This run uses the ASAP7 PDK with modified .lib files. The gates' delay, capacitance and power values were changed, so the results differ from those of the original ASAP7. The other PDK files (.lef, .gds, wire RC) are unchanged.

[config.mk]
export PLATFORM = asap7
export DESIGN_NAME = sprite_command_scheduler
export DESIGN_NICKNAME = d
export VERILOG_FILES = /design/src/rtl/gpu_cmd_pkg.sv /design/src/rtl/cmd_fifo.sv /design/src/rtl/sprite_command_scheduler.sv
export SDC_FILE = /design/constraint.sdc
export NUM_CORES = 1
export LEC_CHECK = 0
export BC_NLDM_LIB_FILES = /design/modified/asap7sc7p5t_AO_RVT_FF_nldm_211120.lib /design/modified/asap7sc7p5t_INVBUF_RVT_FF_nldm_220122.lib /design/modified/asap7sc7p5t_OA_RVT_FF_nldm_211120.lib /design/modified/asap7sc7p5t_SIMPLE_RVT_FF_nldm_211120.lib /design/modified/asap7sc7p5t_SEQ_RVT_FF_nldm_220123.lib
export BUFFER_PORTS_ARGS = -buffer_cell BUFx3_ASAP7_75t_R
export CAP_MARGIN = 0
export CELL_PAD_IN_SITES_DETAIL_PLACEMENT = 0
export CELL_PAD_IN_SITES_GLOBAL_PLACEMENT = 1
export CORE_MARGIN = 2
export CORE_UTILIZATION = 40
export CORNER = BC
export CTS_BUF_LIST = BUFx4_ASAP7_75t_R BUFx8_ASAP7_75t_R
export DETAILED_ROUTE_END_ITERATION = 10
export PLACE_DENSITY_LB_ADDON = 0.1
export SKIP_CTS_REPAIR_TIMING = 1
export SYNTH_ARGS = -nofsm -noshare
export SYNTH_HDL_FRONTEND = slang
export SYNTH_HIERARCHICAL = 1
export SYNTH_MINIMUM_KEEP_SIZE = 0
export SYNTH_SLANG_ARGS = --single-unit
[constraint.sdc]
# times in ps, capacitances in fF
create_clock -name Clk -period 370 [get_ports Clk]
set_clock_uncertainty 5 [all_clocks]
set_input_delay 55.5 -clock Clk [delete_from_list [all_inputs] [get_ports Clk]]
set_output_delay 55.5 -clock Clk [all_outputs]
set_load 2 [all_outputs]
[src/rtl/gpu_cmd_pkg.sv]
// Shared GPU sprite command word layout and helpers used by the command
// scheduler and the sprite input decoder.
package gpu_cmd_pkg;

   localparam int CMD_W   = 35;
   localparam int OP_MSB  = 34;
   localparam int OP_LSB  = 31;
   localparam int IDX_MSB = 30;
   localparam int IDX_LSB = 23;
   localparam int PAY_MSB = 22;
   localparam int DATA_W  = 27;

   localparam logic [3:0] OP_NOP = 4'd0;

   typedef enum logic {
      RR_HOST = 1'b0,
      RR_ANIM = 1'b1
   } rrSel_t;

   function automatic logic [3:0] cmdOpcode(input logic [CMD_W-1:0] cmd);
      return cmd[OP_MSB:OP_LSB];
   endfunction

   function automatic logic isNop(input logic [CMD_W-1:0] cmd);
      return cmdOpcode(cmd) == OP_NOP;
   endfunction

endpackage

[src/rtl/cmd_fifo.sv]
// Single-clock synchronous FIFO with occupancy count and synchronous clear.
// Pushes into a full FIFO and pops from an empty FIFO are ignored.
module cmd_fifo #(
   parameter int DEPTH  = 16,
   parameter int WIDTH  = 35,
   parameter int ADDR_W = $clog2(DEPTH)
) (
   input  logic              clk,
   input  logic              rstN,
   input  logic              clear,
   input  logic              push,
   input  logic              pop,
   input  logic [WIDTH-1:0]  din,
   output logic [WIDTH-1:0]  dout,
   output logic [ADDR_W:0]   count,
   output logic              full,
   output logic              empty
);

   localparam logic [ADDR_W:0] FULL_COUNT = (ADDR_W + 1)'(DEPTH);

   logic [WIDTH-1:0]  mem [DEPTH];
   logic [ADDR_W-1:0] wrPtr;
   logic [ADDR_W-1:0] rdPtr;
   logic              doPush;
   logic              doPop;

   assign full   = (count == FULL_COUNT);
   assign empty  = (count == '0);
   assign doPush = push & ~full & ~clear;
   assign doPop  = pop & ~empty & ~clear;
   assign dout   = mem[rdPtr];

   // Storage array; contents are don't-care after reset or clear.
   always_ff @(posedge clk) begin
      if (doPush) begin
         mem[wrPtr] <= din;
      end
   end

   // Pointers wrap modulo DEPTH; count is kept separately to tell full from empty.
   always_ff @(posedge clk) begin
      if (!rstN || clear) begin
         wrPtr <= '0;
         rdPtr <= '0;
         count <= '0;
      end else begin
         if (doPush) begin
            wrPtr <= wrPtr + ADDR_W'(1);
         end
         if (doPop) begin
            rdPtr <= rdPtr + ADDR_W'(1);
         end
         case ({doPush, doPop})
            2'b10:   count <= count + (ADDR_W + 1)'(1);
            2'b01:   count <= count - (ADDR_W + 1)'(1);
            default: count <= count;
         endcase
      end
   end

endmodule

[src/rtl/sprite_command_scheduler.sv]
// Round-robin merge of host and animation sprite commands into a FIFO that
// drains into the sprite decoder only during vertical blanking.
module sprite_command_scheduler
   import gpu_cmd_pkg::*;
#(
   parameter int DEPTH  = 16,
   parameter int ADDR_W = 4
) (
   input  logic              Clk,
   input  logic              ResetN,
   input  logic [CMD_W-1:0]  HostData,
   input  logic              HostValid,
   output logic              HostReady,
   input  logic [CMD_W-1:0]  AnimData,
   input  logic              AnimValid,
   output logic              AnimReady,
   input  logic              VBlank,
   input  logic              Flush,
   output logic [CMD_W-1:0]  DecodeData,
   output logic [ADDR_W:0]   Count,
   output logic              Busy
);

   logic              fifoFull;
   logic              fifoEmpty;
   logic [CMD_W-1:0]  fifoDout;
   rrSel_t            rrPtr;
   logic              hostElig;
   logic              animElig;
   logic              contend;
   logic              grantHost;
   logic              grantAnim;
   logic              pushEn;
   logic              popEn;
   logic [CMD_W-1:0]  grantWord;

   // Arbitration, no-op filtering and drain gating; full uses the pre-pop count.
   always_comb begin
      hostElig = ResetN & HostValid & ~fifoFull & ~Flush;
      animElig = ResetN & AnimValid & ~fifoFull & ~Flush;
      contend  = hostElig & animElig;
      if (contend) begin
         grantHost = (rrPtr == RR_HOST);
         grantAnim = (rrPtr == RR_ANIM);
      end else begin
         grantHost = hostElig;
         grantAnim = animElig;
      end
      if (grantHost) begin
         grantWord = HostData;
      end else begin
         grantWord = AnimData;
      end
      pushEn = (grantHost | grantAnim) & ~isNop(grantWord);
      popEn  = ResetN & VBlank & ~fifoEmpty & ~Flush;
   end

   assign HostReady = grantHost;
   assign AnimReady = grantAnim;
   assign Busy      = (Count != '0);

   cmd_fifo #(
      .DEPTH  (DEPTH),
      .WIDTH  (CMD_W),
      .ADDR_W (ADDR_W)
   ) uFifo (
      .clk   (Clk),
      .rstN  (ResetN),
      .clear (Flush),
      .push  (pushEn),
      .pop   (popEn),
      .din   (grantWord),
      .dout  (fifoDout),
      .count (Count),
      .full  (fifoFull),
      .empty (fifoEmpty)
   );

   // Round-robin pointer moves only when both requesters competed.
   always_ff @(posedge Clk) begin
      if (!ResetN) begin
         rrPtr <= RR_HOST;
      end else if (contend) begin
         rrPtr <= grantHost ? RR_ANIM : RR_HOST;
      end else begin
         rrPtr <= rrPtr;
      end
   end

   // Decoder bus carries the popped word for one cycle, otherwise the no-op word.
   always_ff @(posedge Clk) begin
      if (!ResetN) begin
         DecodeData <= '0;
      end else if (popEn) begin
         DecodeData <= fifoDout;
      end else begin
         DecodeData <= '0;
      end
   end

endmodule

[asap7_excerpts/config.mk]
# Excerpt of asap7/config.mk
# The design's config.mk overrides what is set with ?=.
export DONT_USE_CELLS          = *x1p*_ASAP7* *xp*_ASAP7*
export DONT_USE_CELLS          += SDF* ICG*
export IO_PLACER_H             ?= M4
export IO_PLACER_V             ?= M5
export MIN_ROUTING_LAYER       ?= M2
export MIN_CLK_ROUTING_LAYER   ?= M4
export MAX_ROUTING_LAYER       ?= M7
[asap7_excerpts/tech.lef]
# Excerpt of asap7/lef/asap7_tech_1x_201209.lef
LAYER M1
  TYPE ROUTING ;
  DIRECTION VERTICAL ;
  PITCH 0.036 ;
  WIDTH 0.018 ;
END M1
LAYER M2
  TYPE ROUTING ;
  DIRECTION HORIZONTAL ;
  WIDTH 0.018 ;
  PITCH 0.045 0.036 ;
END M2
LAYER M3
  TYPE ROUTING ;
  DIRECTION VERTICAL ;
  PITCH 0.036 ;
  WIDTH 0.018 ;
END M3
LAYER M4
  TYPE ROUTING ;
  DIRECTION HORIZONTAL ;
  PITCH 0.048 ;
  WIDTH 0.024 ;
END M4
LAYER M5
  TYPE ROUTING ;
  DIRECTION VERTICAL ;
  PITCH 0.048 ;
  WIDTH 0.024 ;
END M5
LAYER M6
  TYPE ROUTING ;
  DIRECTION HORIZONTAL ;
  PITCH 0.064 ;
  WIDTH 0.032 ;
END M6
LAYER M7
  TYPE ROUTING ;
  DIRECTION VERTICAL ;
  PITCH 0.064 ;
  WIDTH 0.032 ;
  TYPE ROUTING ;
  DIRECTION VERTICAL ;
END M7
# Excerpt of asap7/lef/asap7sc7p5t_28_R_1x_220121a.lef
SITE asap7sc7p5t
  CLASS CORE ;
  SIZE 0.054 BY 0.270 ;
END asap7sc7p5t
[asap7_excerpts/setRC.tcl]
# Excerpt of asap7/setRC.tcl
# kohm/um and fF/um, for estimates until the routed wires are extracted.
set_layer_rc -layer M2 -resistance 4.62311E-02 -capacitance 1.84542E-01
set_layer_rc -layer M3 -resistance 3.63251E-02 -capacitance 1.53955E-01
set_layer_rc -layer M4 -resistance 2.03083E-02 -capacitance 1.89434E-01
set_layer_rc -layer M5 -resistance 1.93005E-02 -capacitance 1.71593E-01
set_layer_rc -layer M6 -resistance 1.18619E-02 -capacitance 1.76146E-01
set_layer_rc -layer M7 -resistance 1.25311E-02 -capacitance 1.47030E-01
set_wire_rc -signal -resistance 3.23151E-02 -capacitance 1.73323E-01
set_wire_rc -clock -resistance 5.13971E-02 -capacitance 1.44549E-01
[asap7_excerpts/modified/cells.lib]
/* Modified .lib (not the original ASAP7 values) */
/* Excerpt of the modified library that the flow read. It holds, for a selection of cell families,
   the type with the most instances after synthesis of the first run. It also covers part of the
   worst setup path after layout of the first run. Some of that path's arcs have their delay table,
   with only the index points near the path's slews and loads. Of an arc's conditions, only those
   that set its delay on the path are kept. The other tables are samples, cut to their first index
   points. All files have the units and conditions of the first. Everything else is left out. */
/* /design/modified/asap7sc7p5t_AO_RVT_FF_nldm_211120.lib (modified) */
library (asap7sc7p5t_AO_RVT_FF_nldm_211120) {
  delay_model : table_lookup;
  capacitive_load_unit (1,ff);
  leakage_power_unit : "1pW";
  time_unit : "1ps";
  voltage_unit : "1V";
  input_threshold_pct_fall : 50;
  input_threshold_pct_rise : 50;
  nom_voltage : 0.77;
  output_threshold_pct_fall : 50;
  output_threshold_pct_rise : 50;
  slew_lower_threshold_pct_fall : 10;
  slew_lower_threshold_pct_rise : 10;
  slew_upper_threshold_pct_fall : 90;
  slew_upper_threshold_pct_rise : 90;
  lu_table_template (delay_template_7x7_x1) {
    variable_1 : input_net_transition;
    variable_2 : total_output_net_capacitance;
  }
  power_lut_template (power_template_7x7_x1) {
    variable_1 : input_transition_time;
    variable_2 : total_output_net_capacitance;
  }
  cell (AO21x1_ASAP7_75t_R) {
    area : 0.08748;
    leakage_power () {
      value : 86.1159;
    }
    pin (Y) {
      direction : output;
      function : "(A1 * A2) + (B)";
      timing () {
        related_pin : "A2";
        timing_sense : positive_unate;
        timing_type : combinational;
        cell_fall (delay_template_7x7_x1) {
          index_1 ("5, 10, 20, 40");
          index_2 ("0.72, 1.44");
          values ( \
            "11.898, 13.8082", \
            "13.1074, 15.0102", \
            "15.392, 17.3215", \
            "18.6299, 20.6147" \
          );
        }
      }
      internal_power () {
        related_pin : "B";
        when : "(!A1 * !A2)";
        rise_power (power_template_7x7_x1) {
          index_1 ("5, 10, 20");
          index_2 ("0.72, 1.44");
          values ( \
            "0.154458, 0.161725", \
            "0.147042, 0.153021", \
            "0.142699, 0.148119" \
          );
        }
      }
    }
    pin (A1) {
      direction : input;
      capacitance : 0.830811;
    }
    pin (A2) {
      direction : input;
      capacitance : 0.849792;
    }
    pin (B) {
      direction : input;
      capacitance : 0.85018;
    }
  }
}
/* /design/modified/asap7sc7p5t_INVBUF_RVT_FF_nldm_220122.lib (modified) */
library (asap7sc7p5t_INVBUF_RVT_FF_nldm_211120) {
  lu_table_template (delay_template_7x7_x1) {
    variable_1 : input_net_transition;
    variable_2 : total_output_net_capacitance;
  }
  cell (BUFx24_ASAP7_75t_R) {
    area : 0.4374;
    pin (Y) {
      direction : output;
      function : "A";
      timing () {
        related_pin : "A";
        timing_sense : positive_unate;
        timing_type : combinational;
        cell_fall (delay_template_7x7_x1) {
          index_1 ("10, 20, 40, 80");
          index_2 ("23.04, 46.08, 92.16, 184.32");
          values ( \
            "21.8197, 25.8001, 32.9027, 46.2012", \
            "25.0603, 29.0471, 36.1466, 49.4403", \
            "30.9673, 34.9797, 42.0705, 55.4085", \
            "39.4466, 43.6117, 50.9025, 64.3091" \
          );
        }
      }
    }
    pin (A) {
      direction : input;
      capacitance : 3.36348;
    }
  }
  cell (BUFx2_ASAP7_75t_R) {
    area : 0.0729;
    leakage_power () {
      value : 78.2807;
    }
    pin (Y) {
      direction : output;
      function : "A";
    }
    pin (A) {
      direction : input;
      capacitance : 0.744384;
    }
  }
  cell (INVx1_ASAP7_75t_R) {
    area : 0.04374;
    leakage_power () {
      value : 32.6162;
    }
    pin (Y) {
      direction : output;
      function : "!A";
      timing () {
        related_pin : "A";
        timing_sense : negative_unate;
        timing_type : combinational;
        cell_rise (delay_template_7x7_x1) {
          index_1 ("5, 10");
          index_2 ("0.72, 1.44");
          values ( \
            "3.4492, 4.76071", \
            "4.43076, 5.87751" \
          );
        }
      }
    }
    pin (A) {
      direction : input;
      capacitance : 0.629019;
    }
  }
}
/* /design/modified/asap7sc7p5t_OA_RVT_FF_nldm_211120.lib (modified) */
library (asap7sc7p5t_OA_RVT_FF_nldm_211120) {
  lu_table_template (delay_template_7x7_x1) {
    variable_1 : input_net_transition;
    variable_2 : total_output_net_capacitance;
  }
  cell (OA211x2_ASAP7_75t_R) {
    area : 0.11664;
    leakage_power () {
      value : 128.548;
    }
    pin (Y) {
      direction : output;
      function : "(A1 * B * C) + (A2 * B * C)";
      timing () {
        related_pin : "B";
        timing_sense : positive_unate;
        timing_type : combinational;
        when : "(A1 * A2 * C)";
        cell_fall (delay_template_7x7_x1) {
          index_1 ("80, 160, 320");
          index_2 ("1.44, 2.88");
          values ( \
            "38.4596, 40.8827", \
            "51.5707, 54.2698", \
            "71.178, 74.2162" \
          );
        }
      }
    }
    pin (A1) {
      direction : input;
      capacitance : 0.524931;
    }
    pin (A2) {
      direction : input;
      capacitance : 0.553306;
    }
    pin (B) {
      direction : input;
      capacitance : 0.423906;
    }
    pin (C) {
      direction : input;
      capacitance : 0.433843;
    }
  }
}
/* /design/modified/asap7sc7p5t_SIMPLE_RVT_FF_nldm_211120.lib (modified) */
library (asap7sc7p5t_SIMPLE_RVT_FF_nldm_250407) {
  lu_table_template (delay_template_7x7) {
    variable_1 : input_net_transition;
    variable_2 : total_output_net_capacitance;
  }
  power_lut_template (power_template_7x7) {
    variable_1 : input_transition_time;
    variable_2 : total_output_net_capacitance;
  }
  cell (AND2x2_ASAP7_75t_R) {
    area : 0.08748;
    pin (Y) {
      direction : output;
      function : "(A * B)";
      timing () {
        related_pin : "A";
        timing_sense : positive_unate;
        timing_type : combinational;
        cell_fall (delay_template_7x7) {
          index_1 ("5, 10, 20");
          index_2 ("1.44, 2.88, 5.76");
          values ( \
            "13.7537, 15.8519, 19.4187", \
            "15.3355, 17.4339, 21.0049", \
            "18.4286, 20.528, 24.1028" \
          );
        }
      }
    }
    pin (A) {
      direction : input;
      capacitance : 0.786083;
    }
    pin (B) {
      direction : input;
      capacitance : 0.802045;
    }
  }
  cell (AND3x1_ASAP7_75t_R) {
    area : 0.08748;
    cell_leakage_power : 81.2477;
    leakage_power () {
      value : 81.2477;
    }
    pin (Y) {
      direction : output;
      function : "(A * B * C)";
    }
    pin (A) {
      direction : input;
      capacitance : 0.908118;
    }
    pin (B) {
      direction : input;
      capacitance : 0.851301;
    }
    pin (C) {
      direction : input;
      capacitance : 0.89713;
    }
  }
  cell (FAx1_ASAP7_75t_R) {
    area : 0.20412;
    cell_leakage_power : 215.236;
    leakage_power () {
      value : 215.236;
    }
    pin (CON) {
      direction : output;
      function : "(!A * !B) + (!A * !CI) + (!B * !CI)";
      timing () {
        related_pin : "A";
        timing_sense : negative_unate;
        timing_type : combinational;
        cell_rise (delay_template_7x7) {
          index_1 ("5, 10, 20");
          index_2 ("0.72, 1.44");
          values ( \
            "8.2872, 10.5173", \
            "9.08624, 11.3239", \
            "10.5479, 12.7854" \
          );
        }
      }
    }
    pin (SN) {
      direction : output;
      function : "(A * B * !CI) + (A * !B * CI) + (!A * B * CI) + (!A * !B * !CI)";
    }
    pin (A) {
      direction : input;
      capacitance : 2.71756;
    }
    pin (B) {
      direction : input;
      capacitance : 2.98183;
    }
    pin (CI) {
      direction : input;
      capacitance : 2.19622;
    }
  }
  cell (NAND2x1_ASAP7_75t_R) {
    area : 0.08748;
    cell_leakage_power : 94.1994;
    leakage_power () {
      value : 94.1994;
    }
    pin (Y) {
      direction : output;
      function : "(!A) + (!B)";
      timing () {
        related_pin : "A";
        timing_sense : negative_unate;
        timing_type : combinational;
        cell_rise (delay_template_7x7) {
          index_1 ("5, 10, 20");
          index_2 ("0.72, 1.44, 2.88");
          values ( \
            "4.73051, 5.95189, 8.32607", \
            "5.73033, 6.959, 9.34935", \
            "7.49952, 8.96145, 11.446" \
          );
        }
      }
      internal_power () {
        related_pin : "B";
        rise_power (power_template_7x7) {
          index_1 ("5, 10");
          index_2 ("0.72, 1.44, 2.88");
          values ( \
            "0.222733, 0.243519, 0.262538", \
            "0.203146, 0.22118, 0.242156" \
          );
        }
      }
    }
    pin (A) {
      direction : input;
      capacitance : 1.52136;
    }
    pin (B) {
      direction : input;
      capacitance : 1.52358;
    }
  }
  cell (NOR2x1_ASAP7_75t_R) {
    area : 0.08748;
    cell_leakage_power : 41.2856;
    leakage_power () {
      value : 41.2856;
    }
    pin (Y) {
      direction : output;
      function : "(!A * !B)";
      timing () {
        related_pin : "A";
        timing_sense : negative_unate;
        timing_type : combinational;
        cell_rise (delay_template_7x7) {
          index_1 ("5, 10, 20");
          index_2 ("0.72, 1.44");
          values ( \
            "3.63815, 4.65107", \
            "4.29164, 5.33689", \
            "5.13354, 6.37977" \
          );
        }
      }
    }
    pin (A) {
      direction : input;
      capacitance : 1.12212;
    }
    pin (B) {
      direction : input;
      capacitance : 1.13732;
    }
  }
  cell (OR3x1_ASAP7_75t_R) {
    area : 0.08748;
    cell_leakage_power : 83.7277;
    leakage_power () {
      value : 83.7277;
    }
    pin (Y) {
      direction : output;
      function : "(A) + (B) + (C)";
      timing () {
        related_pin : "A";
        timing_sense : positive_unate;
        timing_type : combinational;
        cell_rise (delay_template_7x7) {
          index_1 ("5, 10, 20");
          index_2 ("0.72, 1.44, 2.88");
          values ( \
            "6.39074, 7.7223, 10.2181", \
            "7.29101, 8.62426, 11.1249", \
            "8.5207, 9.87315, 12.408" \
          );
        }
      }
    }
    pin (A) {
      direction : input;
      capacitance : 0.915173;
    }
    pin (B) {
      direction : input;
      capacitance : 0.858462;
    }
    pin (C) {
      direction : input;
      capacitance : 0.904775;
    }
  }
  cell (XNOR2x2_ASAP7_75t_R) {
    area : 0.16038;
    cell_leakage_power : 114.23;
    leakage_power () {
      value : 114.23;
    }
    pin (Y) {
      direction : output;
      function : "(A * B) + (!A * !B)";
      timing () {
        related_pin : "A";
        timing_sense : non_unate;
        timing_type : combinational;
        cell_rise (delay_template_7x7) {
          index_1 ("5, 10, 20");
          index_2 ("1.44, 2.88, 5.76");
          values ( \
            "13.8927, 15.4118, 18.1392", \
            "14.6668, 16.1895, 18.9142", \
            "16.0216, 17.5425, 20.2742" \
          );
        }
      }
    }
    pin (A) {
      direction : input;
      capacitance : 1.02813;
    }
    pin (B) {
      direction : input;
      capacitance : 0.963623;
    }
  }
}
/* /design/modified/asap7sc7p5t_SEQ_RVT_FF_nldm_220123.lib (modified) */
library (asap7sc7p5t_SEQ_RVT_FF_nldm_220123) {
  lu_table_template (delay_template_7x7) {
    variable_1 : input_net_transition;
    variable_2 : total_output_net_capacitance;
  }
  power_lut_template (passive_power_template_7x1) {
    variable_1 : input_transition_time;
  }
  cell (DFFHQNx1_ASAP7_75t_R) {
    area : 0.2916;
    leakage_power () {
      value : 119.051;
    }
    pin (QN) {
      direction : output;
      function : "IQN";
    }
    pin (CLK) {
      direction : input;
      capacitance : 0.51679;
      internal_power () {
        when : "(!D * !QN)";
        fall_power (passive_power_template_7x1) {
          index_1 ("5, 10");
          values ( \
            "1.00731, 0.999183" \
          );
        }
      }
    }
    pin (D) {
      direction : input;
      capacitance : 0.615136;
    }
    ff (IQN,IQNN) {
      clocked_on : "CLK";
      next_state : "!D";
    }
  }
  cell (DFFHQNx3_ASAP7_75t_R) {
    area : 0.32076;
    pin (QN) {
      direction : output;
      function : "IQN";
      timing () {
        related_pin : "CLK";
        timing_sense : non_unate;
        timing_type : rising_edge;
        cell_fall (delay_template_7x7) {
          index_1 ("10, 20");
          index_2 ("2.88, 5.76");
          values ( \
            "27.4004, 30.2823", \
            "28.8842, 31.7667" \
          );
        }
      }
    }
    pin (CLK) {
      direction : input;
      capacitance : 0.516952;
    }
    pin (D) {
      direction : input;
      capacitance : 0.615425;
    }
    ff (IQN,IQNN) {
      clocked_on : "CLK";
      next_state : "!D";
    }
  }
}
The following results are with the modified .lib, not the original.
-- Word level (Yosys, flattened, before mapping)
Memories as Yosys holds them, arrays and structs flattened. A register that Yosys moved wholly into a read port is not among the register bits.
Cells that the tools add are included.
- add/subtract/negate cells: 4
- equal/unequal tests: 3
- mux-type cells: 7
- bitwise operators: 21
- reduce and logical (&&, ||, !) cells: 8
- operators by type and width (kind ; number):
    $mux W35 ; 1
    $and A1 B1 Y1 ; 15
    $pmux W5 S2 ; 1
    $add A4 B1 Y4 const B ; 2
    $add A5 B1 Y5 const B ; 1
    $eq A5 B5 Y1 const B ; 1
    $logic_not A5 Y1 ; 1
    $mux W1 ; 5
    $not A1 Y1 ; 5
    $reduce_bool A5 Y1 ; 1
    $sub A5 B1 Y5 const B ; 1
    $logic_not A4 Y1 ; 1
    $eq A2 B1 Y1 const B ; 1
    $eq A2 B2 Y1 const B ; 1
    $logic_not A1 Y1 ; 2
    $reduce_and A2 Y1 ; 1
    $reduce_bool A2 Y1 ; 1
    $logic_or A1 B1 Y1 ; 1
    $or A1 B1 Y1 ; 1
- register bits: 14
- bits in writable memories: 560
- input port bits: 76
- output and inout port bits: 43
- logic and storage cells: 48
- memories kept: 1
- memories (memory ; words ; bits a word ; rd ports ; clocked after memory_dff ; write ports ; RTL line ; RTL):
    uFifo.mem ; 16 ; 35 ; 1 ; 1 ; 1 ; cmd_fifo.sv:22 ; logic [WIDTH-1:0] mem [DEPTH];

-- Logic depth before layout (Yosys ltp)
Gate-level depths: netlist of the first run.
- depth in word-level cells: 14
- depth in mapped cells: 19
- depth with buffers taken out: 16

-- By module
The synthesis of the first run kept the hierarchy.
- by module, submodules not included (module ; instances ; cells an instance ; area an instance (µm²) ; sequential area each (µm²)):
    cmd_fifo ; 1 ; 3116 ; 389.607 ; 168.253
    sprite_command_scheduler ; 1 ; 211 ; 25.690 ; 10.498

-- Least setup slack after synthesis of the first run
Ideal clock, no wire load.
- kind: register -> register
- start point: reg uFifo.count[3]
- end point: reg uFifo.count[3]
- library setup time: 8.1 ps
- arrival time: 317.5 ps
- required time: 356.9 ps
- setup slack: 39.4 ps
- stages on the path, launching flop included: 20
- buffers on the path: 3
- period minus slack after synthesis: 330.6 ps
- cell sequence: DFFHQNx1 -> AND4x1 -> AND2x2 -> INVx2 -> AND3x4 -> BUFx12f -> BUFx12f -> OA21x2 -> OA211x2 -> INVx1 -> AOI211x1 -> BUFx3 -> NOR2x1 -> FAx1 -> INVx1 -> FAx1 -> INVx1 -> OR3x1 -> AND4x1 -> AO21x1
- word-level cells in the longest chain between the ends: 14
- elaborated cells on any way between the ends: 28
- classes of those cells: add/sub: 2; eq/ne: 3; mux: 4; bitwise: 16; reduce/logical: 3
- ends and longest elaborated chain (element ; RTL line ; RTL):
    from (decl) ; cmd_fifo.sv:15 ; output logic [ADDR_W:0] count,
    from (signal assigned) ; cmd_fifo.sv:55 ; 2'b10: count <= count + (ADDR_W + 1)'(1);
    from (signal assigned) ; cmd_fifo.sv:56 ; 2'b01: count <= count - (ADDR_W + 1)'(1);
    from (signal assigned) ; cmd_fifo.sv:57 ; default: count <= count;
    $eq A5 B5 Y1 (*) ; cmd_fifo.sv:28 ; assign full = (count == FULL_COUNT);
    net fifoFull ; sprite_command_scheduler.sv:24 ; logic fifoFull;
    $not A1 Y1 (*) ; sprite_command_scheduler.sv:39, sprite_command_scheduler.sv:40 ;
    $and A1 B1 Y1, on equally long branches (2 in series) ; sprite_command_scheduler.sv:39, sprite_command_scheduler.sv:40 ;
    $and A1 B1 Y1 ; sprite_command_scheduler.sv:41 ; contend = hostElig & animElig;
    $mux W1 ; sprite_command_scheduler.sv:42 ; if (contend) begin
    $mux W35 ; sprite_command_scheduler.sv:49 ; if (grantHost) begin
    $logic_not A4 Y1 ; gpu_cmd_pkg.sv:25 ; return cmdOpcode(cmd) == OP_NOP;
    $not A1 Y1 ; sprite_command_scheduler.sv:54 ; pushEn = (grantHost | grantAnim) & ~isNop(grantWord);
    $and A1 B1 Y1 (*) ; sprite_command_scheduler.sv:54 ;
    net pushEn ; sprite_command_scheduler.sv:33 ; logic pushEn;
    $and A1 B1 Y1 (*) (2 in series) ; cmd_fifo.sv:30 ; assign doPush = push & ~full & ~clear;
    $eq A2 B1 Y1 / $eq A2 B2 Y1 (equally long branches) ; cmd_fifo.sv:54 ; case ({doPush, doPop})
    $pmux W5 S2 / $reduce_bool A2 Y1 (equally long branches) ; -- ;
The timed path passes the listed nets; every way through them passes the cells marked *.
A chain may end at the register's enable or synchronous reset.

-- Cells and area after synthesis of the first run, for the excerpt's cell types
- cells by type (library cell ; number ; total area (µm²)):
    DFFHQNx1 ; 613 ; 178.751
    NAND2x1 ; 512 ; 44.790
    AO21x1 ; 427 ; 37.354
    INVx1 ; 303 ; 13.253
    NOR2x1 ; 295 ; 25.807
    BUFx2 ; 270 ; 19.683
    OA211x2 ; 248 ; 28.927
    AND3x1 ; 78 ; 6.823
    OR3x1 ; 75 ; 6.561
    AND2x2 ; 54 ; 4.724
    XNOR2x2 ; 4 ; 0.642
    FAx1 ; 2 ; 0.408
    types not in the excerpt (21) ; 446 ; 47.575
    all cells ; 3327 ; 415.297

-- Slew, load and delay along the final worst setup path of the first run
With extracted wires. A load is pins plus wire; the timer also models wire resistance, so a delay can differ from the table's value at that load.
- kind: register -> register
- launch clock arrival: 72.9 ps
- arc by arc (library cell ; timing arc ; edges ; wire delay to the input (ps) ; input slew (ps) ; load capacitance (fF) ; arc delay (ps)):
    DFFHQNx3 ; CLK to QN ; rise to fall ; 0.0 ; 12.7 ; 5.67 ; 30.2
    BUFx24 ; A to Y ; fall to fall ; 1.1 ; 15.7 ; 71.82 ; 24.1
    BUFx24 ; A to Y ; fall to fall ; 8.9 ; 37.4 ; 132.98 ; 29.5
    OA211x2 ; B to Y ; fall to fall ; 116.5 ; 366.6 ; 0.79 ; 75.5
    OA21x2 ; A2 to Y ; fall to fall ; 0.1 ; 14.9 ; 1.24 ; 15.3
    AO21x1 ; B to Y ; fall to fall ; 0.1 ; 7.2 ; 1.94 ; 16.5
    AO21x1 ; A2 to Y ; fall to fall ; 0.5 ; 13.8 ; 0.96 ; 14.6
    AND2x2 ; A to Y ; fall to fall ; 0.1 ; 9.9 ; 0.71 ; 14.2
- arrival time: 420.1 ps
- required time: 434.3 ps
- setup slack: 14.2 ps

The following results are with the modified .lib, not the original.
==> flow_summary_export.csv, run 1 <==
group,metric,value,unit
outcome,outcome,"finished, violations left",
outcome,violations,"max-slew violations",
timing,max_freq,2.81,GHz
layout,drive_above_1_share,28.0,%
global_route,grt_max_degree,175,
logic_synthesis,syn_avg_cell_area,0.125,µm²
critical_path,rrSetupSlack,14,ps
critical_path,arrival,420,ps
logic_synthesis,ys_ff_latch,613,
timing,tns,0,ps
floorplan,io_pins,119,
power_and_ir_drop,internal-power,5.01,mW
floorplan,die_h,36.2,µm
clocking,cts_buffers,59,
logic_synthesis,yosys-top-cells-count,"613 x DFFHQNx1, 512 x NAND2x1, 427 x AO21x1, 303 x INVx1, 295 x NOR2x1",
power_and_ir_drop,p_clk_share,33.2,%
power_and_ir_drop,switching_power,1.22,mW
logic_synthesis,synth.distinct_cells,33,
clocking,cts.sinks,613,
route,drt_iter0_drc,638,
logic_synthesis,synth-async-reset-ratio,0,%
logic_synthesis,synth_nets,3405,
logic_synthesis,ys.flop_type,"DFFHQNx1",
route,postRouteAntennaNets,0,
timing,period_share,96.2,%
route,drt-vias-per-instance,7.55,
timing,slew_violations,61,
logic_synthesis,synthesis.area,415,µm²
logic_synthesis,yosysMostFrequentCell,"DFFHQNx1",
power_and_ir_drop,p_comb_share,8.1,%
critical_path,start_kind,"flop",
global_route,grt_pass1_vias,25000,
floorplan,dieArea,1310,µm²
timing,hold_violations,0,
critical_path,required,434,ps
floorplan,initial_core_util,40.6,%
power_and_ir_drop,p_sw_share,19.6,%
clocking,insertion_delay,74,ps
power_and_ir_drop,powerDensity,14100,nW/µm²
logic_synthesis,post-synth-top-area-fraction,43.0,%
critical_path,crit_type,"flop to flop",
timing,rsz0062_at_grt,"false",
clocking,cts_root_buf,"BUFx8",
flow_run,max-cap-violations,0,
worst_hold_path,hp-class,"input pin to flop",
route,wl_per_cell,2.68,µm
timing,tightest_slew,375,ps
clocking,cts_tree,"built",
floorplan,core,1020,µm²
timing,slew-limit-headroom,-17.2,%
clocking,clkTransAtPathRegs,13,ps
route,wl,9.78,mm
clocking,clockBufferDepth,3,
timing,setup_violations,0,
power_and_ir_drop,ir_drop,5.27,mV
clocking,htree_num_levels,2,
timing,min_period,356,ps
logic_synthesis,synthTopCellsByArea,"DFFHQNx1 43%, NAND2x1 11%, AO21x1 9.0%, OA211x2 7.0%, NOR2x1 6.2%",
critical_path,end_kind,"flop",
power_and_ir_drop,cellLeakagePower,320,nW
logic_synthesis,synth_area_leader_cell,"DFFHQNx1",
power_and_ir_drop,p_seq_share,58.6,%
global_route,grt_pass1_wl,14.5,mm
layout,fin_area,440,µm²
route,vias,27500,
layout,finalNetCount,3382,
layout,fillCellCount,5164,
route,route.detailed.drc,0,
placed_design,place_area,423,µm²
route,drtPass1Iterations,4,
placed_design,place_hpwl,5.92,mm
critical_path,crit_path_max_fanout,118,
logic_synthesis,synth_cells,3327,
placed_design,place_congestion,0.534,
layout,antennaDiodeCount,0,
logic_synthesis,ys_warn_count,33,
global_route,overflow,0,
layout,area_delta_synth_final,5.99,%
placed_design,portBuffers,118,
logic_synthesis,seq_area_frac_synth,43.0,%
floorplan,row_count,118,
global_route,grt_usage,8.70,%
floorplan,fp.dieW,36.2,µm
-- worst max-delay path, stage by stage (launching register included) --
cell and delay [ps]:
DFFHQNx3 30, BUFx24 24, BUFx24 29, OA211x2 75, OA21x2 15, AO21x1 17, AO21x1 15, AND2x2 14
-- sequential cells by signal (all words and copies together) (netlist names), named ones only --
name,cells
DecodeData,35
rrPtr,1
uFifo/count,5
uFifo/mem,560
uFifo/rdPtr,4
uFifo/wrPtr,4
-- path summary, 6_finish.rpt --
check                  start              end  cells after the start
max                     flop   DecodeData[15]                      7
min                   ResetN            rrPtr                      3
max reg2reg             flop   DecodeData[15]                      7
min reg2reg  uFifo/mem[5][0]  uFifo/mem[5][0]                      1
-- metrics by stage --
step                      worst slack (ps)  std cells  power, mW  util, %  hold slack (ps)
after floorplan                       39.4       3327       4.20        -             14.2
after global placement                45.3       3534       4.28     41.3             14.6
after detailed placement              44.7       3535       4.28     41.4             14.8
after CTS                             17.9       3644       6.26     42.9            -9.87
after global routing                  7.53       3648       6.36     43.0             3.81
final                                 14.2       3648       6.23     43.0             11.3
-- power groups by stage --
stage | registers (mW) | clock network [mW] | logic [mW]
after floorplan | 3.76 | 0 | 0.440
after global placement | 3.77 | 0 | 0.508
after detailed placement | 3.77 | 0 | 0.509
after CTS | 3.65 | 2.10 | 0.511
after global routing | 3.65 | 2.18 | 0.530
final | 3.65 | 2.07 | 0.507
-- placed cells by master (no fill, tap or decap), types with 9 or more instances in the layout --
| master | n |
|---|---|
| AND2x2 | 54 |
| AO21x2 | 21 |
| BUFx8 | 85 |
| NAND2x1 | 512 |
| OR2x2 | 35 |
| BUFx3 | 168 |
| OAI21x1 | 82 |
| INVx3 | 9 |
| BUFx6f | 37 |
| OA211x2 | 248 |
| INVx1 | 316 |
| AND3x1 | 78 |
| OR3x1 | 75 |
| DFFHQNx1 | 611 |
| AO21x1 | 427 |
| OA21x2 | 247 |
| NOR2x1 | 295 |
-- kinds of logic after synthesis --
kind of cell,share of synthesized area (%)
flops,43.0
simple gates,23.0
buf+inv,8.66
xor+xnor,0.232
compound gates,25.0
fa+ha+maj,0.0983
-- final cells by class --
class	count	area [µm²]	share of cell area (%)
clock inverters	24	1.31	0.298
well taps	296	8.63	1.96
inverters	305	13.4	3.04
clock buffers	85	14.9	3.38
flip-flops and latches	613	179	40.6
multi-input cells	2116	202	45.9
repair buffers	209	21.2	4.83
-- per-layer routing --
| layer | global-route usage [%] | wire length [µm] | vias up |
|---|---|---|---|
| M1 | - | - | 10900 |
| M2 | 21.4 | 4370 | 15500 |
| M3 | 17.6 | 4640 | 1029 |
| M4 | 1.68 | 562 | 157 |
| M5 | 1.55 | 205 | 0 |
| M6 | 0 | 0 | 0 |
| M7 | 0 | 0 | - |
Power figures use the tool's default switching activity.
==> inputs of run 2 (changes only) <==
- SYNTH_HIERARCHICAL: 1 -> unset
- SYNTH_MINIMUM_KEEP_SIZE: 0 -> unset
The following results are with the modified .lib, not the original.
==> run 2 against run 1 <==
  * The flow now finishes without violations
  * Cell count did not move
  * Critical path depth did not move
  * Die area grew 0.63%
  * Clock power decreased by 6%
  * Design area decreased by 0.43%
  * Maximum frequency rose by 1.1%
  * Power rose by 5.9%
  * Count of clock-buffer cells in the layout is 10 lower
  * Routed wire length is 3.9% higher
  * Combinational power increased by 45%
  * Global-route usage rose by 0.31 points
  * First-iteration DRC count fell by 17%
  * Largest cell class unchanged
==> flow_summary_export.csv, run 2 <==
group,metric,value,unit
outcome,outcome,"completed",
route,wl_m2,4.62,mm
timing,tightest_slew,202,ps
timing,period_share,95.1,%
layout,regMostFlops,"uFifo.mem",
timing,tns,0,ps
layout,regArea,178,µm²
floorplan,dieArea,1320,µm²
global_route,grt_usage,9.01,%
global_route,grt_pass1_vias,25600,
global_route,grt_max_degree,73,
route,top_layer,"M6",
floorplan,row_count,119,
logic_synthesis,synth-simple-area-share,23.6,%
logic_synthesis,synthTopCellsByArea,"DFFHQNx1 42%, NAND2x1 16%, OA21x2 14%, OA211x2 7.8%, BUFx2 3.9%",
layout,drive_above_1_share,35.9,%
layout,multi_input_area,202,µm²
floorplan,die_h,36.3,µm
route,postRouteAntennaNets,0,
critical_path,worstPathCellList,"AND4x1 > AOI211x1 > BUFx3 > NAND2x1 > BUFx3 > INVx1 > BUFx3",
flow_run,max-cap-violations,0,
layout,finalNetCount,3381,
layout,fin_util,42.3,%
route,wl_per_cell,2.79,µm
placed_design,place_congestion,0.540,
logic_synthesis,synthesis.area,418,µm²
floorplan,io_pins,119,
logic_synthesis,synth_cells,3339,
critical_path,start_kind,"flop",
critical_path,rrSetupSlack,62,ps
clocking,cts_root_buf,"BUFx8",
power_and_ir_drop,powerDensity,15000,nW/µm²
logic_synthesis,synth_compound_area_share,24.5,%
clocking,cts_tree,"built",
layout,final_common_cell,"NAND2x1",
timing,slew-limit-headroom,37.0,%
logic_synthesis,yosys-top-cells-count,"781 x NAND2x1, 609 x DFFHQNx1, 594 x OA21x2, 336 x INVx1, 281 x OA211x2",
layout,fin_area,438,µm²
placed_design,place_hpwl,6.16,mm
layout,antennaDiodeCount,0,
logic_synthesis,ys_ff_latch,609,
layout,reg.largest.list,"uFifo.mem (560), DecodeData (35), uFifo.count (5)",
clocking,clkTransAtPathRegs,13,ps
clocking,clockBufferDepth,3,
layout,fillCellCount,5071,
logic_synthesis,synth_fa_ha_area_share,0.0488,%
logic_synthesis,seq_area_frac_synth,42.5,%
critical_path,r2r_start,"uFifo.count[2]",
floorplan,core,1040,µm²
clocking,cts.sinks,609,
route,drt-vias-per-instance,7.85,
power_and_ir_drop,ir_drop,4.58,mV
logic_synthesis,ys_warn_count,1,
timing,slew_violations,0,
critical_path,cp_num_buf_inv,4,
critical_path,crit_type,"flop to output pin",
critical_path,slowest_stage,"AOI211x1",
clocking,htree_num_levels,2,
worst_hold_path,min_from,"Flush",
global_route,overflow,0,
logic_synthesis,yosysMostFrequentCell,"NAND2x1",
floorplan,initial_core_util,40.4,%
layout,layout_common_cells,"781 x NAND2x1, 607 x DFFHQNx1, 594 x OA21x2, 355 x INVx1, 281 x OA211x2",
logic_synthesis,ys.flop_type,"DFFHQNx1",
timing,hold_violations,0,
timing,max_freq,2.84,GHz
timing,min_period,352,ps
route,drt_iter0_drc,532,
clocking,insertion_delay,76,ps
route,wl,10.2,mm
critical_path,cpPeakStageDelay,42,ps
critical_path,required,310,ps
logic_synthesis,synth-async-reset-ratio,0,%
critical_path,path_delay_family,"buffers and inverters",
logic_synthesis,syn_avg_cell_area,0.125,µm²
logic_synthesis,synth_comb_area_leader,"compound AO/OA/AOI/OAI gates",
route,route.detailed.drc,0,
power_and_ir_drop,cellLeakagePower,335,nW
layout,area_delta_synth_final,4.80,%
critical_path,end_kind,"output pin",
critical_path,cp_common_cell,"BUFx3",
placed_design,place_area,423,µm²
logic_synthesis,synth.distinct_cells,29,
floorplan,fp.dieW,36.3,µm
route,vias,28700,
route,drtPass1Iterations,4,
clocking,cts_buffers,59,
logic_synthesis,synth_area_leader_cell,"DFFHQNx1",
worst_hold_path,hp-class,"input pin to flop",
global_route,grt_pass1_wl,15.0,mm
critical_path,critPathLaunch,"uFifo.count[2]",
route,dr_wl_m3,4.58,mm
logic_synthesis,synth_nets,3416,
placed_design,portBuffers,118,
logic_synthesis,synth-xor-area-share,0.153,%
critical_path,crit_path_max_fanout,24,
timing,rsz0062_at_grt,"false",
route,dr_wl_m4,780,µm
layout,largest_reg_flops,560,
timing,setup_violations,0,
critical_path,arrival,291,ps
logic_synthesis,post-synth-top-area-fraction,42.5,%
-- run 2: kinds of logic (layout without fill, tap and decap cells) --
group,after synthesis,after routing
xor+xnor,4,4
fa+ha+maj,1,1
compound gates,969,969
buf+inv,639,650
simple gates,1117,1117
flops,609,609
-- run 2: tightest hold or removal path: stages --
cell and delay, ps:
BUFx3 13, INVx1 5, NAND2x1 9, OR3x1 9, NAND2x1 3
-- run 2: final timing paths --
path                            to  cells past startpoint
setup reg to reg  uFifo.mem[7][23]                      8
hold / removal      uFifo.wrPtr[3]                      5
setup / recovery         HostReady                      7
hold reg to reg   uFifo.mem[9][24]                      2
-- run 2: power breakdown --
group | switching [mW] | leakage (nW) | internal [mW]
combinational | 0.323 | 258 | 0.410
sequential | 0.167 | 66.4 | 3.75
clock | 0.924 | 11.2 | 1.02
-- run 2: final cells by class --
class	count	share of cell area (%)
multi-input combinational	2091	46.1
sequential	609	40.5
timing repair buffer	207	4.64
inverter	336	3.36
clock buffer	75	2.99
tap	298	1.98
clock inverter	32	0.409
-- run 2: stage by stage --
step / setup slack (ps) / power (mW) / hold slack, ps / instances
2_1_floorplan: 80.3 / 4.65 / 21.4 / 3339
3_3_place_gp: 49.4 / 4.75 / 21.8 / 3539
3_5_place_dp: 43.6 / 4.76 / 21.8 / 3539
4_1_cts: 12.3 / 6.63 / -13.9 / 3646
5_1_grt: 2.93 / 6.74 / 0.869 / 3648
6_report: 18.2 / 6.59 / 7.74 / 3648
-- run 2: metal layers --
layer	vias to the layer above	GRT usage, %
M1	11000	-
M2	16200	23.2
M3	1310	17.2
M4	160	2.33
M5	2	1.40
M6	0	0
M7	-	0
==> inputs of run 3 (changes only) <==
- SETUP_SLACK_MARGIN: unset -> 40.0
The following results are with the modified .lib, not the original.
==> run 3 against run 2 <==
  * Clock power about the same
  * Routed wire length grew 0.23%
  * Global-route usage is the same
  * Hold slack gained 0.90 ps
==> flow_summary_export.csv, run 3 (synthesized netlist as in run 2, its figures left out) <==
group,metric,value,unit
outcome,outcome,"completed",
global_route,grt_usage,9.01,%
floorplan,dieArea,1320,µm²
timing,slew-limit-headroom,36.3,%
route,wl_per_cell,2.79,µm
route,drt-vias-per-instance,7.87,
placed_design,place_congestion,0.540,
global_route,grt_max_degree,73,
flow_run,max-cap-violations,0,
critical_path,crit_path_max_fanout,17,
global_route,overflow,0,
layout,finalNetCount,3387,
layout,layout_common_cells,"781 x NAND2x1, 607 x DFFHQNx1, 594 x OA21x2, 355 x INVx1, 281 x OA211x2",
timing,slew_violations,0,
power_and_ir_drop,ir_drop,4.59,mV
critical_path,required,310,ps
floorplan,io_pins,119,
route,drtPass1Iterations,4,
layout,antennaDiodeCount,0,
power_and_ir_drop,powerDensity,15000,nW/µm²
route,postRouteAntennaNets,0,
critical_path,end_kind,"output pin",
clocking,clkTransAtPathRegs,13,ps
critical_path,arrival,257,ps
clocking,clockBufferDepth,3,
clocking,htree_num_levels,2,
clocking,insertion_delay,76,ps
critical_path,slowest_stage,"BUFx8",
global_route,grt_pass1_vias,25600,
layout,final_common_cell,"NAND2x1",
route,drt_iter0_drc,522,
route,route.detailed.drc,0,
placed_design,place_area,423,µm²
floorplan,die_h,36.3,µm
worst_hold_path,hp-class,"input pin to flop",
layout,drive_above_1_share,36.1,%
power_and_ir_drop,cellLeakagePower,336,nW
timing,period_share,85.8,%
layout,fin_util,42.4,%
clocking,cts_tree,"built",
clocking,cts_buffers,59,
critical_path,start_kind,"flop",
clocking,cts_root_buf,"BUFx8",
timing,tightest_slew,204,ps
timing,min_period,317,ps
critical_path,cp_common_cell,"BUFx3",
floorplan,fp.dieW,36.3,µm
clocking,cts.sinks,609,
layout,fin_area,439,µm²
placed_design,place_hpwl,6.16,mm
layout,regMostFlops,"uFifo.mem",
floorplan,core,1040,µm²
layout,fillCellCount,5074,
timing,max_freq,3.15,GHz
layout,area_delta_synth_final,4.95,%
timing,hold_violations,0,
critical_path,worstPathCellList,"AND4x1 > AOI211x1 > BUFx8 > NAND2x1 > BUFx3 > INVx1 > BUFx3",
placed_design,portBuffers,118,
floorplan,initial_core_util,40.4,%
floorplan,row_count,119,
timing,fin_ws,52.6,ps
critical_path,cpPeakStageDelay,32,ps
timing,rsz0062_at_grt,"false",
layout,largest_reg_flops,560,
global_route,grt_pass1_wl,15.0,mm
timing,setup_violations,0,
placed_design,place_ws,43.6,ps
route,vias,28800,
timing,tns,0,ps
critical_path,crit_type,"flop to output pin",
route,wl,10.2,mm
layout,reg.largest.list,"uFifo.mem (560), DecodeData (35), uFifo.count (5)",
==> run 3: cell count changes in the layout (fill, tap and decap cells not counted) <==
cell and delta:
BUFx3 +4, BUFx4 +1, BUFx8 +1
==> run 3: worst max-delay path, delay by kind of cell (launching register included) <==
family                 cells  cell delay [ps]
buffers and inverters      4               79
AO/OA/AOI/OAI              1               31
flip-flops                 1               29
AND/OR/NAND/NOR            2               33
==> run 3: final timing paths <==
kind | end | slack [ps] | cells after the start | start
min reg2reg | uFifo.mem[9][24] | 22 | 2 | uFifo.mem[9][24]
max reg2reg | uFifo.mem[7][23] | 60 | 9 | uFifo.count[3]
min | uFifo.wrPtr[3] | 9 | 5 | Flush
max | HostReady | 53 | 7 | uFifo.count[3]
==> run 3: per-layer routing <==
metal	global-route usage, %	vias up	routed length [µm]
M6	0	0	0
M5	1.40	0	181
M7	0	-	0
M3	17.2	1362	4600
M2	23.2	16200	4600
M1	-	11000	-
M4	2.33	155	799
==> run 3: area by class of cell <==
| class | count | area, µm² | area share [%] |
|---|---|---|---|
| inverter | 336 | 14.7 | 3.35 |
| clock inverter | 32 | 1.79 | 0.409 |
| sequential | 609 | 178 | 40.5 |
| timing repair buffer | 213 | 21.0 | 4.78 |
| clock buffer | 75 | 13.1 | 2.99 |
| tap | 298 | 8.69 | 1.98 |
| multi-input combinational | 2091 | 202 | 46.0 |
==> run 3: where the power goes <==
part / leakage (nW) / internal [mW] / total (mW) / switching [mW]
clock network: 11.2 / 1.02 / 1.95 / 0.923
registers: 66.4 / 3.75 / 3.91 / 0.167
logic: 258 / 0.413 / 0.737 / 0.324
total: 336 / 5.18 / 6.60 / 1.41
==> run 3: per-stage QoR <==
| step | std cells | total power, mW | hold WS, ps |
|---|---|---|---|
| after CTS | 3646 | 6.63 | -13.9 |
| after detailed placement | 3539 | 4.76 | 21.8 |
| after global routing | 3654 | 6.75 | 0.869 |
| after global placement | 3539 | 4.75 | 21.8 |
| final | 3654 | 6.60 | 8.64 |
| after floorplan | 3339 | 4.65 | 21.4 |
